**config.mk**
```make
export PLATFORM = ihp-sg13g2
export DESIGN_NAME = sprite_path_mover
export DESIGN_NICKNAME = d
export VERILOG_FILES = /design/src/rtl/sprite_path_mover.sv
export SDC_FILE = /design/constraint.sdc
export NUM_CORES = 1
export LEC_CHECK = 0
export BUFFER_PORTS_ARGS = -buffer_cell sg13g2_buf_4
export CAP_MARGIN = 5
export CORE_UTILIZATION = 55
export CTS_CLUSTER_SIZE = 4
export DETAILED_ROUTE_END_ITERATION = 16
export HOLD_SLACK_MARGIN = 0.08
export MAX_ROUTING_LAYER = Metal4
export PLACE_DENSITY = 0.75
export REMOVE_ABC_BUFFERS = 1
export SETUP_SLACK_MARGIN = 0.5
export SLEW_MARGIN = 40
export SYNTH_ARGS = -nofsm -noshare
export SYNTH_HDL_FRONTEND = slang
export SYNTH_SLANG_ARGS = --single-unit
```
**constraint.sdc**
```tcl
create_clock -name clock -period 4.2 [get_ports clock]
set_input_delay 0 -clock clock [delete_from_list [all_inputs] [get_ports clock]]
set_output_delay 0 -clock clock [all_outputs]
set_load 0.005 [all_outputs]
```
**src/rtl/sprite_path_mover.sv**
```systemverilog
// Steps one sprite diagonally per tick, validating each step against a loadable path-segment table.
// Optional portal jump is compiled in when SPRITE_PORTAL_EN is defined.
module sprite_path_mover #(
   parameter int X_W      = 9,
   parameter int Y_W      = 8,
   parameter int NUM_SEG  = 8,
   parameter int TICK_DIV = 6250000,
   parameter int START_X  = 96,
   parameter int START_Y  = 222,
   localparam int SEG_W   = (NUM_SEG > 1) ? $clog2(NUM_SEG) : 1
) (
   input  logic               clock,
   input  logic               resetn,
   input  logic               move,
   input  logic [1:0]         dir,
   input  logic               cfg_we,
   input  logic [SEG_W-1:0]   cfg_idx,
   input  logic [3*X_W+1:0]   cfg_wdata,
   input  logic               erase_done,
   input  logic               draw_done,
`ifdef SPRITE_PORTAL_EN
   input  logic [X_W-1:0]     portal_src_x,
   input  logic [Y_W-1:0]     portal_src_y,
   input  logic [X_W-1:0]     portal_dst_x,
   input  logic [Y_W-1:0]     portal_dst_y,
`endif
   output logic [X_W-1:0]     x,
   output logic [Y_W-1:0]     y,
   output logic               erase_req,
   output logic               draw_req,
   output logic               busy,
   output logic               move_rejected
);

   localparam int CNT_W = (TICK_DIV > 1) ? $clog2(TICK_DIV) : 1;
   localparam logic [CNT_W-1:0] CNT_LAST = CNT_W'(TICK_DIV - 1);
   localparam logic [SEG_W-1:0] SEG_LAST = SEG_W'(NUM_SEG - 1);
   localparam logic [SEG_W:0]   SEG_CNT  = (SEG_W + 1)'(NUM_SEG);
   localparam int PAD = X_W + 1 - Y_W;

   typedef enum logic [2:0] {IDLE, CHECK, ERASE, UPDATE, DRAW} state_t;

   state_t           state, state_n;
   logic [SEG_W-1:0] seg_idx, idx_n;
   logic             rej_n;

   logic [CNT_W-1:0] tick_cnt;
   logic             tick;

   logic [NUM_SEG-1:0] seg_en;
   logic [NUM_SEG-1:0] seg_slope;
   logic [X_W-1:0]     seg_c    [NUM_SEG];
   logic [X_W-1:0]     seg_xmin [NUM_SEG];
   logic [X_W-1:0]     seg_xmax [NUM_SEG];

   logic [X_W-1:0] nx;
   logic [Y_W-1:0] ny;
   logic           step_ok;
   logic [X_W-1:0] cand_x, hit_x;
   logic [Y_W-1:0] cand_y, hit_y;
   logic           cand_ok;
   logic [X_W:0]   sum_xy, rhs_slope;
   logic           seg_hit, portal_hit;

   // Free-running movement tick, never restarted by moves
   always_ff @(posedge clock) begin
      if (!resetn)
         tick_cnt <= '0;
      else if (tick)
         tick_cnt <= '0;
      else
         tick_cnt <= tick_cnt + CNT_W'(1);
   end

   assign tick = (tick_cnt == CNT_LAST);

   // Table writes land only while idle so a scan never sees a half-updated entry
   always_ff @(posedge clock) begin
      if (!resetn) begin
         seg_en <= '0;
      end else if (cfg_we && state == IDLE && {1'b0, cfg_idx} < SEG_CNT) begin
         seg_en[cfg_idx]    <= cfg_wdata[3*X_W+1];
         seg_slope[cfg_idx] <= cfg_wdata[3*X_W];
         seg_c[cfg_idx]     <= cfg_wdata[3*X_W-1:2*X_W];
         seg_xmin[cfg_idx]  <= cfg_wdata[2*X_W-1:X_W];
         seg_xmax[cfg_idx]  <= cfg_wdata[X_W-1:0];
      end
   end

   // Candidate position; wrapping or landing on row/column 0 is never a legal step
   always_comb begin
      nx      = dir[0] ? x - X_W'(1) : x + X_W'(1);
      ny      = dir[1] ? y - Y_W'(1) : y + Y_W'(1);
      step_ok = !(dir[0] ? (x == '0) : (x == '1)) &&
                !(dir[1] ? (y == '0) : (y == '1)) &&
                (nx != '0) && (ny != '0);
   end

   always_comb begin
      sum_xy    = {1'b0, cand_x} + {{PAD{1'b0}}, cand_y};
      rhs_slope = {{PAD{1'b0}}, cand_y} + {1'b0, seg_c[seg_idx]};
      seg_hit   = seg_en[seg_idx] &&
                  (cand_x >= seg_xmin[seg_idx]) && (cand_x <= seg_xmax[seg_idx]) &&
                  (seg_slope[seg_idx] ? ({1'b0, cand_x} == rhs_slope)
                                      : (sum_xy == {1'b0, seg_c[seg_idx]}));
   end

`ifdef SPRITE_PORTAL_EN
   assign portal_hit = (seg_idx == '0) && (cand_x == portal_src_x) && (cand_y == portal_src_y);
   assign hit_x      = portal_hit ? portal_dst_x : cand_x;
   assign hit_y      = portal_hit ? portal_dst_y : cand_y;
`else
   assign portal_hit = 1'b0;
   assign hit_x      = cand_x;
   assign hit_y      = cand_y;
`endif

   always_comb begin
      state_n = state;
      idx_n   = seg_idx;
      rej_n   = 1'b0;
      case (state)
         IDLE: begin
            if (move && tick) begin
               state_n = CHECK;
               idx_n   = '0;
            end
         end
         CHECK: begin
            if (!cand_ok) begin
               state_n = IDLE;
               rej_n   = 1'b1;
            end else if (portal_hit || seg_hit) begin
               state_n = ERASE;
            end else if (seg_idx == SEG_LAST) begin
               state_n = IDLE;
               rej_n   = 1'b1;
            end else begin
               idx_n = seg_idx + SEG_W'(1);
            end
         end
         ERASE:   if (erase_done) state_n = UPDATE;
         UPDATE:  state_n = DRAW;
         DRAW:    if (draw_done) state_n = IDLE;
         default: state_n = IDLE;
      endcase
   end

   // Outputs are registered from the next state so they line up with the state register
   always_ff @(posedge clock) begin
      if (!resetn) begin
         state         <= IDLE;
         seg_idx       <= '0;
         x             <= X_W'(START_X);
         y             <= Y_W'(START_Y);
         cand_x        <= '0;
         cand_y        <= '0;
         cand_ok       <= 1'b0;
         erase_req     <= 1'b0;
         draw_req      <= 1'b0;
         busy          <= 1'b0;
         move_rejected <= 1'b0;
      end else begin
         state         <= state_n;
         seg_idx       <= idx_n;
         erase_req     <= (state_n == ERASE);
         draw_req      <= (state_n == DRAW);
         busy          <= (state_n != IDLE);
         move_rejected <= rej_n;
         if (state == IDLE && state_n == CHECK) begin
            cand_x  <= nx;
            cand_y  <= ny;
            cand_ok <= step_ok;
         end
         if (state == CHECK && state_n == ERASE) begin
            cand_x <= hit_x;
            cand_y <= hit_y;
         end
         if (state == UPDATE) begin
            x <= cand_x;
            y <= cand_y;
         end
      end
   end

endmodule

```
==> metrics.md, run 1 <==
| Metric | Value |
|---|---|
| Result of the run | complete, but fails checks |
| Violated checks | max-fanout violations |
| Part of the Yosys area used for sequential elements | roughly half |
| TritonCTS clock tree | done |
| Pins over their fanout limit | 1 |
| Cell depth of the worst hold path | 6 |
| Post-synthesis cell area | 29300 um2 |
| Crit path capture type | flip-flop |
| Iteration-0 DRC count of the detailed router | 464 |
| Cell chosen for the clock root | buf_8 |
| Worst Max-Slew Pin Slew | ~660 ps |
| Maximum number of pins on one net before global-route repair | 17 |
| Timing-limited maximum frequency | approximately 350 MHz |
| Total of flip-flops plus latches after synthesis | 302 |
| Post-synthesis average cell area | between 20 and 25 um2 |
| Residual overflow from global routing | 0 |
| Multi-input gate area in the final layout | 12700 um2 |
| Pwr dens | 275 nW/um2 |
| Number of core rows | 60 |
| Most frequent cells in the layout | dfrbpq_1 (302), tiehi (302), mux2_1 (288) |
| Cell leakage power | 1.29 uW |
| Total die area | between 70000 and 80000 um2 |
| Type of the most critical hold path | in -> reg |
| End of the worst hold path | cand_x[2] |
| Max cap viols | 0 |
| H-Tree Depth | 4 |
| Leading register cell type out of synthesis | dfrbpq_1 |
| Fraction of synthesized cell area taken by the top area cell type | 50.5% |
| Worst-case vdd ir drop | ~0.003 V |
| # IOs | 61 |
| Wire length of the first global-routing pass | 83600 um |
| Initial core utilization | 56.0% |
| HP Start | dir[0] |
| Worst r2r path cells | 14 |
| Synth area leader | dfrbpq_1 |
| Number of distinct library cells after synthesis | 41 |
| DRT Pass-1 Iters | 4 |
| DP Area | 31400 um2 |
| Number of inserted filler cells in the final layout | between 2000 and 2500 |
| CTS sink cnt | 302 |
| Antenna-violating nets left | 0 |
| Cell types with the largest area share after synthesis | dfrbpq_1 (51%), mux2_1 (18%), mux4_1 (6.1%) |
| Longest Clk Path Bufs | 3 |
| Width of the chip | 266 um |
| Slew HR | 73.8% |
| Share of post-route cells with drive strength above 1 | 9.64% |
| Number of antenna violations at the first check in global routing | 0 |
| Path type of the worst setup path | reg -> reg |
| Avg Vias per Cell | ~6.0 |
| Critical Path RT | 4480 ps |
| Min cycle time layout | around 2800 ps |
| Final standard cell area without fillers | about 36000 um2 |
| Final hold vios | 0 |
| Area of the core region | 52300 um2 |
| Place WS | 1410 ps |
| Max-slew violations | 0 |
| Reg clk slew, reported paths | 20 ps |
| TritonCTS buffer count | between 90 and 100 |
| Sum Neg Setup Slack | 0 ps |
| Antenna fix cells | 0 |
| Buffers added on ports | 60 |
| Vertical die dimension | 266 um |
| Worst clock skew on the final layout | 7.30 ps |
| Register Area | 14800 um2 |
| Number of global-route vias before repair | 11805 |
| Tapcells | 0 |
| Category of the worst setup path launch point | flip-flop |
| Clock insertion delay at the later pin of the skew report | 400 ps |
| End of the worst register-to-register path | erase_req |
| Critical path data arrival time | between 3000 and 4000 ps |
| Syn-to-layout area delta | 24.5% |
| Unrepaired setup endpoints after global routing | false |
| Final setup fails | 0 |
| RD Place Congestion | 0.577 |
| DRC | 0 |
| Total wire length after detailed routing | around 54000 um |
| Critical path fanouts, max | 8 |
| Post-layout net count | 1884 |
| Final critical-path share of the clock period | 67.7% |
| Post-Synthesis Cells | around 1400 |
| GRT Overall Usage | 13.8% |
| Worst hold slack after final layout | approximately 150 ps |
| Slack of the worst reg-to-reg path | 1360 ps |
| DP HPWL | 37400 um |
| Quantity of gates resized following cts | 0 |
| Yosys warning count | 1 |
| Via count | 11125 |
| Final setup slack of the worst path | roughly 1400 ps |
| Wire per inst | 29.0 um |
worst max-delay path by stage:
stage          startpoint        end  cells past startpoint
3_3_place_gp    flip-flop  erase_req                     12
4_1_cts         flip-flop  flip-flop                     14
6_report        flip-flop  erase_req                     14
5_1_grt         flip-flop  flip-flop                     13
2_1_floorplan   flip-flop  erase_req                     11
3_5_place_dp    flip-flop  flip-flop                     14
repair_timing:
item / CTS / global route
setup buffers: 0 / 0
endpoints found under the hold margin: 253 / 0
hold buffers: 42 / 0
sequential cells by signal, summed over array words and instances, names as in the netlist, 8 cells and up, named ones only:
| name | cells |
|---|---|
| seg_c | 72 |
| seg_xmax | 72 |
| seg_xmin | 72 |
| tick_cnt | 23 |
| cand_x | 9 |
| x | 9 |
| cand_y | 8 |
| seg_en | 8 |
| seg_slope | 8 |
| y | 8 |
cell type report:
| cell class | count | share of cell area (%) |
|---|---|---|
| sequential | 302 | 40.6 |
| multi-input combinational | 917 | 34.8 |
| clock buffer | 97 | 12.0 |
| timing repair buffer | 195 | 6.13 |
| tie | 302 | 6.01 |
| inverter | 33 | 0.493 |
| clock inverter | 1 | 0.0199 |
cell usage after synthesis (all sizes together) (5+ instances only):
library cell and count:
xnor2 40, nor2 90, nand2 99, nand3 36, and3 9, nor3 23
a21o 6, a221oi 5, xor2 26, buf 160, nor2b 16, a22oi 17
dfrbpq 302, inv 33, and4 8, nand2b 19, nand4 18, nor4 18
o21ai 54, or2 11, a21oi 28, mux2 291, mux4 47, and2 48
where the power goes:
part	internal [uW]	switching, uW
sequential	4530	190
combinational	472	303
clock	3320	1200
worst max-delay path, stage by stage, from the launching register on:
cell      delay [ps]
dfrbpq_1         220
buf_1            240
buf_1            260
buf_1            280
mux2_1           180
nor2_1            40
or4_1            210
a21oi_1           80
a22oi_1           80
nor4_2           150
nand4_1          280
nor4_2           210
a21oi_2          180
o21ai_1          160
and3_1           140
cell families after synthesis:
logic type,after synthesis,share of synthesized area [%]
AO/OA/AOI/OAI,110,3.73
XOR/XNOR,66,3.27
buffers and inverters,193,6.15
flip-flops,302,50.5
multiplexers,338,24.2
other,1,0.0248
AND/OR/NAND/NOR,403,12.1
layer usage:
| metal | wire length, um | vias to the layer above | track usage, % |
|---|---|---|---|
| Metal4 | 1190 | 0 | 0.116 |
| Metal2 | 28800 | 5177 | 25.0 |
| Metal1 | - | 5758 | - |
| Metal3 | 23500 | 190 | 15.9 |
| Metal5 | 0 | - | - |
metrics by stage:
| step | std cells | total power [uW] | utilization [%] |
|---|---|---|---|
| 2_1_floorplan | 1554 | 5250 | - |
| 3_3_place_gp | 1707 | 5440 | 60.1 |
| 3_5_place_dp | 1707 | 5470 | 60.1 |
| 4_1_cts | 1847 | 10000 | 69.8 |
| 5_1_grt | 1847 | 10300 | 69.8 |
| 6_report | 1847 | 10000 | 69.8 |
Power figures use the tool's default switching activity.
==> inputs of run 2 (changes only) <==
Settings changed: PLACE_DENSITY 0.75 to 0.78.
Clock period 4.2 ns to 2.5 ns, I/O delays scaled along.
==> metrics.md, run 2 (synthesis gave the netlist of run 1 again) <==
| Metric | Value |
|---|---|
| Wire length of the first global-routing pass | 84900 um |
| Worst-path cell chain | buf_8 > mux4_1 > mux2_2 > xnor2_1 > buf_1 > a221oi_1 > nor4_2 > nand3_1 > nor4_2 > a21oi_2 > o21ai_1 > and3_1 |
| GRT Overall Usage | 14.0% |
| Syn-to-layout area delta | 27.6% |
| CTS sink cnt | 302 |
| Metal2 wire length | 29300 um |
| Path type of the worst setup path | reg -> reg |
| Initial core utilization | 56.0% |
| Most common library cell in the layout ignoring fill and taps | tiehi |
| Max-slew violations | 0 |
| Unrepaired setup endpoints after global routing | true |
| Registers with the most flip-flops | seg_c: 72 flops, seg_xmax: 72 flops, seg_xmin: 72 flops |
| Critical path data arrival time | 2500 ps |
| Pins over their fanout limit | 1 |
| Width of the chip | approximately 270 um |
| Metal3 wire length | 23400 um |
| Share of post-route cells with drive strength above 1 | around an eighth |
| DP HPWL | 38400 um |
| Final hold vios | 0 |
| Category of the worst setup path launch point | flip-flop |
| TritonCTS clock tree | done |
| Buffers added on ports | 60 |
| Clock insertion delay at the later pin of the skew report | 390 ps |
| Min cycle time layout | 2230 ps |
| Slack of the worst reg-to-reg path | 270 ps |
| Critical Path RT | 2770 ps |
| H-Tree Depth | 4 |
| Number of antenna violations at the first check in global routing | 0 |
| RD Place Congestion | 0.569 |
| Cell leakage power | 1.27 uW |
| Most frequent cells in the layout | tiehi (302), dfrbpq_1 (299), mux2_1 (280) |
| HP Start | dir[0] |
| Antenna fix cells | 0 |
| Critical path fanouts, max | 8 |
| TritonCTS buffer count | 93 |
| Wire per inst | 28.7 um |
| Avg Vias per Cell | 5.97 |
| Final setup fails | 0 |
| Number of core rows | 60 |
| # IOs | 61 |
| Max cap viols | 0 |
| Post-layout net count | 1938 |
| Worst r2r path cells | 12 |
| Timing-limited maximum frequency | about 450 MHz |
| Crit path capture type | flip-flop |
| Crit-path max cell delay | 270 ps |
| Vertical die dimension | 266 um |
| Antenna-violating nets left | 0 |
| Worst-case vdd ir drop | 0.0118 V |
| Total wire length after detailed routing | around 55000 um |
| Final critical-path share of the clock period | 89.1% |
| Type of the most critical hold path | in -> reg |
| Cell repeated most along the worst path | nor4_2 |
| Slew HR | 86.0% |
| Worst clock skew on the final layout | 6.06 ps |
| Metal4 WL post-DR | 1850 um |
| Iteration-0 DRC count of the detailed router | slightly below 600 |
| Sum Neg Setup Slack | 0 ps |
| Total die area | 70600 um2 |
| Maximum number of pins on one net before global-route repair | 17 |
| Residual overflow from global routing | 0 |
| End of the worst hold path | cand_x[2] |
| Violated checks | max-fanout violations |
| Via count | 11346 |
| Longest Clk Path Bufs | 3 |
| Cell depth of the worst hold path | 6 |
| Cell chosen for the clock root | buf_8 |
| DRC | 0 |
| Pwr dens | roughly 450 nW/um2 |
| Number of global-route vias before repair | around 12000 |
| Area of the core region | 52300 um2 |
| End of the worst register-to-register path | erase_req |
| Tapcells | 0 |
| Total power of the final layout | 16900 uW |
| Worst Max-Slew Pin Slew | 352 ps |
| Result of the run | complete, but fails checks |
| DRT Pass-1 Iters | 5 |
| Standard cell with the maximum stage delay on the critical path | dfrbpq_2 |
| Reg clk slew, reported paths | about 20 ps |
==> run 2: changes by cell type in the layout (fill, tap and decap cells not counted), moves of 3 or more <==
cell | before | now
mux2_2 | 3 | 11
buf_2 | 3 | 21
buf_8 | 1 | 10
buf_16 | 96 | 99
nor4_2 | 4 | 10
dfrbpq_2 | 0 | 3
nor4_1 | 14 | 8
dfrbpq_1 | 302 | 299
buf_4 | 60 | 73
mux2_1 | 288 | 280
buf_1 | 90 | 101
==> run 2: final cells by class <==
| class | count | area [um2] |
|---|---|---|
| Sequential cell | 302 | 14800 |
| Multi-Input combinational cell | 917 | 12800 |
| Timing Repair Buffer | 249 | 3020 |
| Clock inverter | 1 | 7.26 |
| Clock buffer | 97 | 4380 |
| Fill cell | 2084 | 14900 |
| Inverter | 33 | 180 |
| Tie cell | 302 | 2190 |
==> run 2: stage by stage <==
stage / std cells / worst slack [ps] / area (um2) / hold WS, ps / utilization [%]
floorplan: 1554 / -495 / 29800 / 80.7 / -
global placement: 1726 / 164 / 31700 / 199 / 60.6
detailed placement: 1726 / 105 / 31700 / 203 / 60.6
CTS: 1888 / 312 / 37200 / 117 / 71.2
global route: 1901 / 135 / 37400 / 146 / 71.5
finish: 1901 / 273 / 37400 / 132 / 71.5
==> run 2: timing repair <==
action | in CTS | in global routing
resized for setup | 38 | 14
hold buffers | 42 | 0
endpoints found under the setup margin | 12 | 87
hold endpoints to repair | 245 | 0
pin swaps | 27 | 21
setup buffers | 22 | 13
==> run 2: layer usage <==
layer | vias up | GRT usage (%) | part of all wire, %
Metal4 | 0 | 0.262 | 3.4
Metal2 | 5153 | 25.4 | 54
Metal5 | - | - | 0
Metal3 | 325 | 15.9 | 43
Metal1 | 5868 | - | -
==> run 2: power by group <==
part | total (uW) | switching [uW] | internal, uW
combinational | 1360 | 537 | 826
sequential | 7940 | 323 | 7620
clock | 7580 | 1990 | 5580
==> run 2: worst max path at each step <==
stage	startpoint	endpoint	slack, ps	cells past startpoint
2_1_floorplan	flip-flop	erase_req	-500	11
3_3_place_gp	flip-flop	erase_req	160	13
3_5_place_dp	flip-flop	erase_req	110	13
4_1_cts	flip-flop	seg_idx[2]	310	12
5_1_grt	flip-flop	erase_req	140	13
6_report	flip-flop	erase_req	270	12
==> run 2: critical path: cells and delay by family, from the launching register on <==
kind	cells	cell delay [ps]
AOI/OAI and AO/OA	3	420
xor gates and xnor gates	1	190
buffers and inverters	2	240
DFF	1	270
muxes	2	380
and+or+nand+nor	4	610
==> inputs of run 3 (changes only) <==
Settings changed: ABC_AREA set to 1.
==> metrics.md, run 3 <==
| Metric | Value |
|---|---|
| CTS sink cnt | between 300 and 400 |
| Iteration-0 DRC count of the detailed router | 936 |
| Part of the Yosys area used for sequential elements | 52.0% |
| Worst-path cell chain | buf_2 > buf_8 > nor2_1 > nor2b_1 > nand2_1 > nand3_1 > a21oi_2 > o21ai_1 > nand2_2 > nand2_2 > nand2_2 > nand3_1 > nand3_1 > nand3_1 > nand3_1 > nand2_2 > nor2_2 > nand2_2 > nand2_2 > buf_1 > nand4_1 > nand2_1 > nand2_2 > nor2_2 |
| Area of the core region | ~51000 um2 |
| Leading register cell type out of synthesis | dfrbpq_1 |
| Category of the worst setup path launch point | flip-flop |
| Pwr dens | 436 nW/um2 |
| RD Place Congestion | around 0.59 |
| Path type of the worst setup path | reg -> reg |
| Tapcells | 0 |
| Worst Max-Slew Pin Slew | 293 ps |
| Via count | 14646 |
| Syn-to-layout area delta | 32.9% |
| Cell depth of the worst hold path | 5 |
| Number of core rows | 59 |
| Fraction of synthesized cell area taken by the top area cell type | 52.0% |
| H-Tree Depth | 4 |
| Crit-path max cell delay | 180 ps |
| GRT Overall Usage | 15.7% |
| Wire per inst | ~24 um |
| Most common library cell in the layout ignoring fill and taps | o21ai_1 |
| TritonCTS clock tree | done |
| Clock insertion delay at the later pin of the skew report | 390 ps |
| Violated checks | max-fanout violations |
| Critical Path RT | between 2000 and 3000 ps |
| Max-slew violations | 0 |
| Share of post-route cells with drive strength above 1 | 11.6% |
| Vertical die dimension | 262 um |
| Initial core utilization | a little under three fifths |
| Total power of the final layout | roughly 17000 uW |
| Cell leakage power | 1.12 uW |
| Worst clock skew on the final layout | 7.52 ps |
| Result of the run | complete, but fails checks |
| Final hold vios | 0 |
| Standard cell with the maximum stage delay on the critical path | dfrbpq_2 |
| Number of global-route vias before repair | 14332 |
| Worst-case vdd ir drop | ~0.012 V |
| Post-synthesis average cell area | 15.1 um2 |
| Reg clk slew, reported paths | 20 ps |
| Worst r2r path cells | 24 |
| Critical path fanouts, max | 8 |
| Final critical-path share of the clock period | ~95% |
| Maximum number of pins on one net before global-route repair | 17 |
| TritonCTS buffer count | 93 |
| DRT Pass-1 Iters | 5 |
| Registers with the most flip-flops | seg_c: 72 flops, seg_xmax: 72 flops, seg_xmin: 72 flops |
| Residual overflow from global routing | 0 |
| Post-synthesis cell area | 28400 um2 |
| Post-Synthesis Cells | between 1500 and 2000 |
| Metal2 wire length | 32200 um |
| Metal3 wire length | 25100 um |
| Critical path data arrival time | ~2600 ps |
| Unrepaired setup endpoints after global routing | true |
| Avg Vias per Cell | 5.80 |
| Number of distinct library cells after synthesis | 37 |
| Type of the most critical hold path | in -> reg |
| Total wire length after detailed routing | about 61000 um |
| Longest Clk Path Bufs | 3 |
| Most used standard cell by instance count after synthesis | o21ai_1 |
| Max cap viols | 0 |
| Cell repeated most along the worst path | nand2_2 |
| Min cycle time layout | 2370 ps |
| Crit path capture type | flip-flop |
| Synth cell count leaders | o21ai_1 (370), nand2_1 (341), dfrbpq_1 (302) |
| Cell types with the largest area share after synthesis | dfrbpq_1 (52%), o21ai_1 (12%), nand2_1 (8.7%) |
| Synth area leader | dfrbpq_1 |
| Total die area | 68900 um2 |
| # IOs | between 60 and 70 |
| Worst hold slack after final layout | between 200 and 300 ps |
| Buffers added on ports | 60 |
| Antenna fix cells | 0 |
| DR top layer | Metal4 |
| Total of flip-flops plus latches after synthesis | slightly above 300 |
| DRC | 0 |
| Metal4 WL post-DR | around 3300 um |
| Antenna-violating nets left | 0 |
| Pins over their fanout limit | 1 |
| Yosys warning count | 1 |
| Timing-limited maximum frequency | about 420 MHz |
| Post-layout net count | roughly 2600 |
| Final setup fails | 0 |
| Slew HR | around nine tenths |
| Width of the chip | 262 um |
| Most frequent cells in the layout | o21ai_1 (370), nand2_1 (326), tiehi (302) |
| DP HPWL | about 42000 um |
| Number of antenna violations at the first check in global routing | 0 |
| Wire length of the first global-routing pass | roughly 95000 um |
| Cell chosen for the clock root | buf_8 |
run 3: cell types whose count changed after synthesis, moves of 47 or more:
cell,delta
mux2_1,-287
nand2_1,+243
mux4_1,-47
o21ai_1,+316
inv_1,+127
a21oi_1,+109
nand3_1,+78
nand2b_1,+70
run 3: cell type report:
cell class	instances	area [um2]
multi-input cells	1296	11700
flip-flops and latches	302	14800
fillers	2087	12800
clock inverters	1	7.26
inverters	169	978
clock buffers	97	4380
tie cells	302	2190
repair buffers	356	3790
run 3: worst paths after layout:
check | startpoint | to | slack (ps)
hold / removal | draw_done | draw_req | 250
setup / recovery | flip-flop | erase_req | 130
setup reg to reg | flip-flop | erase_req | 130
hold reg to reg | tick_cnt[0] | tick_cnt[0] | 260
run 3: worst max-delay path, delay by kind of cell, from the launching register on:
kind / cells / cell delay, ps
AOI/OAI and AO/OA: 2 / 230
buffers and inverters: 3 / 280
DFF: 1 / 180
and+or+nand+nor: 19 / 1540
run 3: logic make-up (layout without fill, tap and decap cells):
logic type | count (synthesis) | in the layout | share of synthesized area, %
other cells | 1 | 302 | 0.0255
simple gates | 728 | 728 | 21.0
compound gates | 515 | 515 | 16.6
xor+xnor | 52 | 52 | 2.65
flops | 302 | 302 | 52.0
mux | 1 | 1 | 0.0638
buf+inv | 287 | 623 | 7.67
run 3: metal layers:
layer / global-route usage [%] / vias to the layer above
Metal1: - / 7446
Metal2: 28.9 / 6673
Metal3: 17.4 / 527
Metal4: 0.275 / 0
Metal5: - / -
run 3: stage by stage:
stage                     util, %  setup slack, ps  instance area, um2  TNS [ps]  instances
final                        74.7              134               37800         0       2523
after global routing         74.7            -40.3               37800     -59.1       2523
after CTS                    74.0              267               37500         0       2500
after detailed placement     62.4             59.8               31600         0       2295
after global placement       62.4              149               31600         0       2295
after floorplan                 -             -367               29400     -3410       2069
run 3: timing repair:
action | 4_1_cts | 5_1_grt
setup buffers | 60 | 23
pin swaps | 31 | 28
resized for setup | 51 | 36
gates cloned | 0 | 0
endpoints found under the hold margin | 255 | 0
endpoints found under the setup margin | 14 | 49
hold buffers | 47 | 0
run 3: report_power, final:
part           internal (uW)  total [uW]  switching, uW
sequential              7510        7780            274
clock                   5580        7570           1990
combinational            515        1150            635
total                  13600       16500           2900
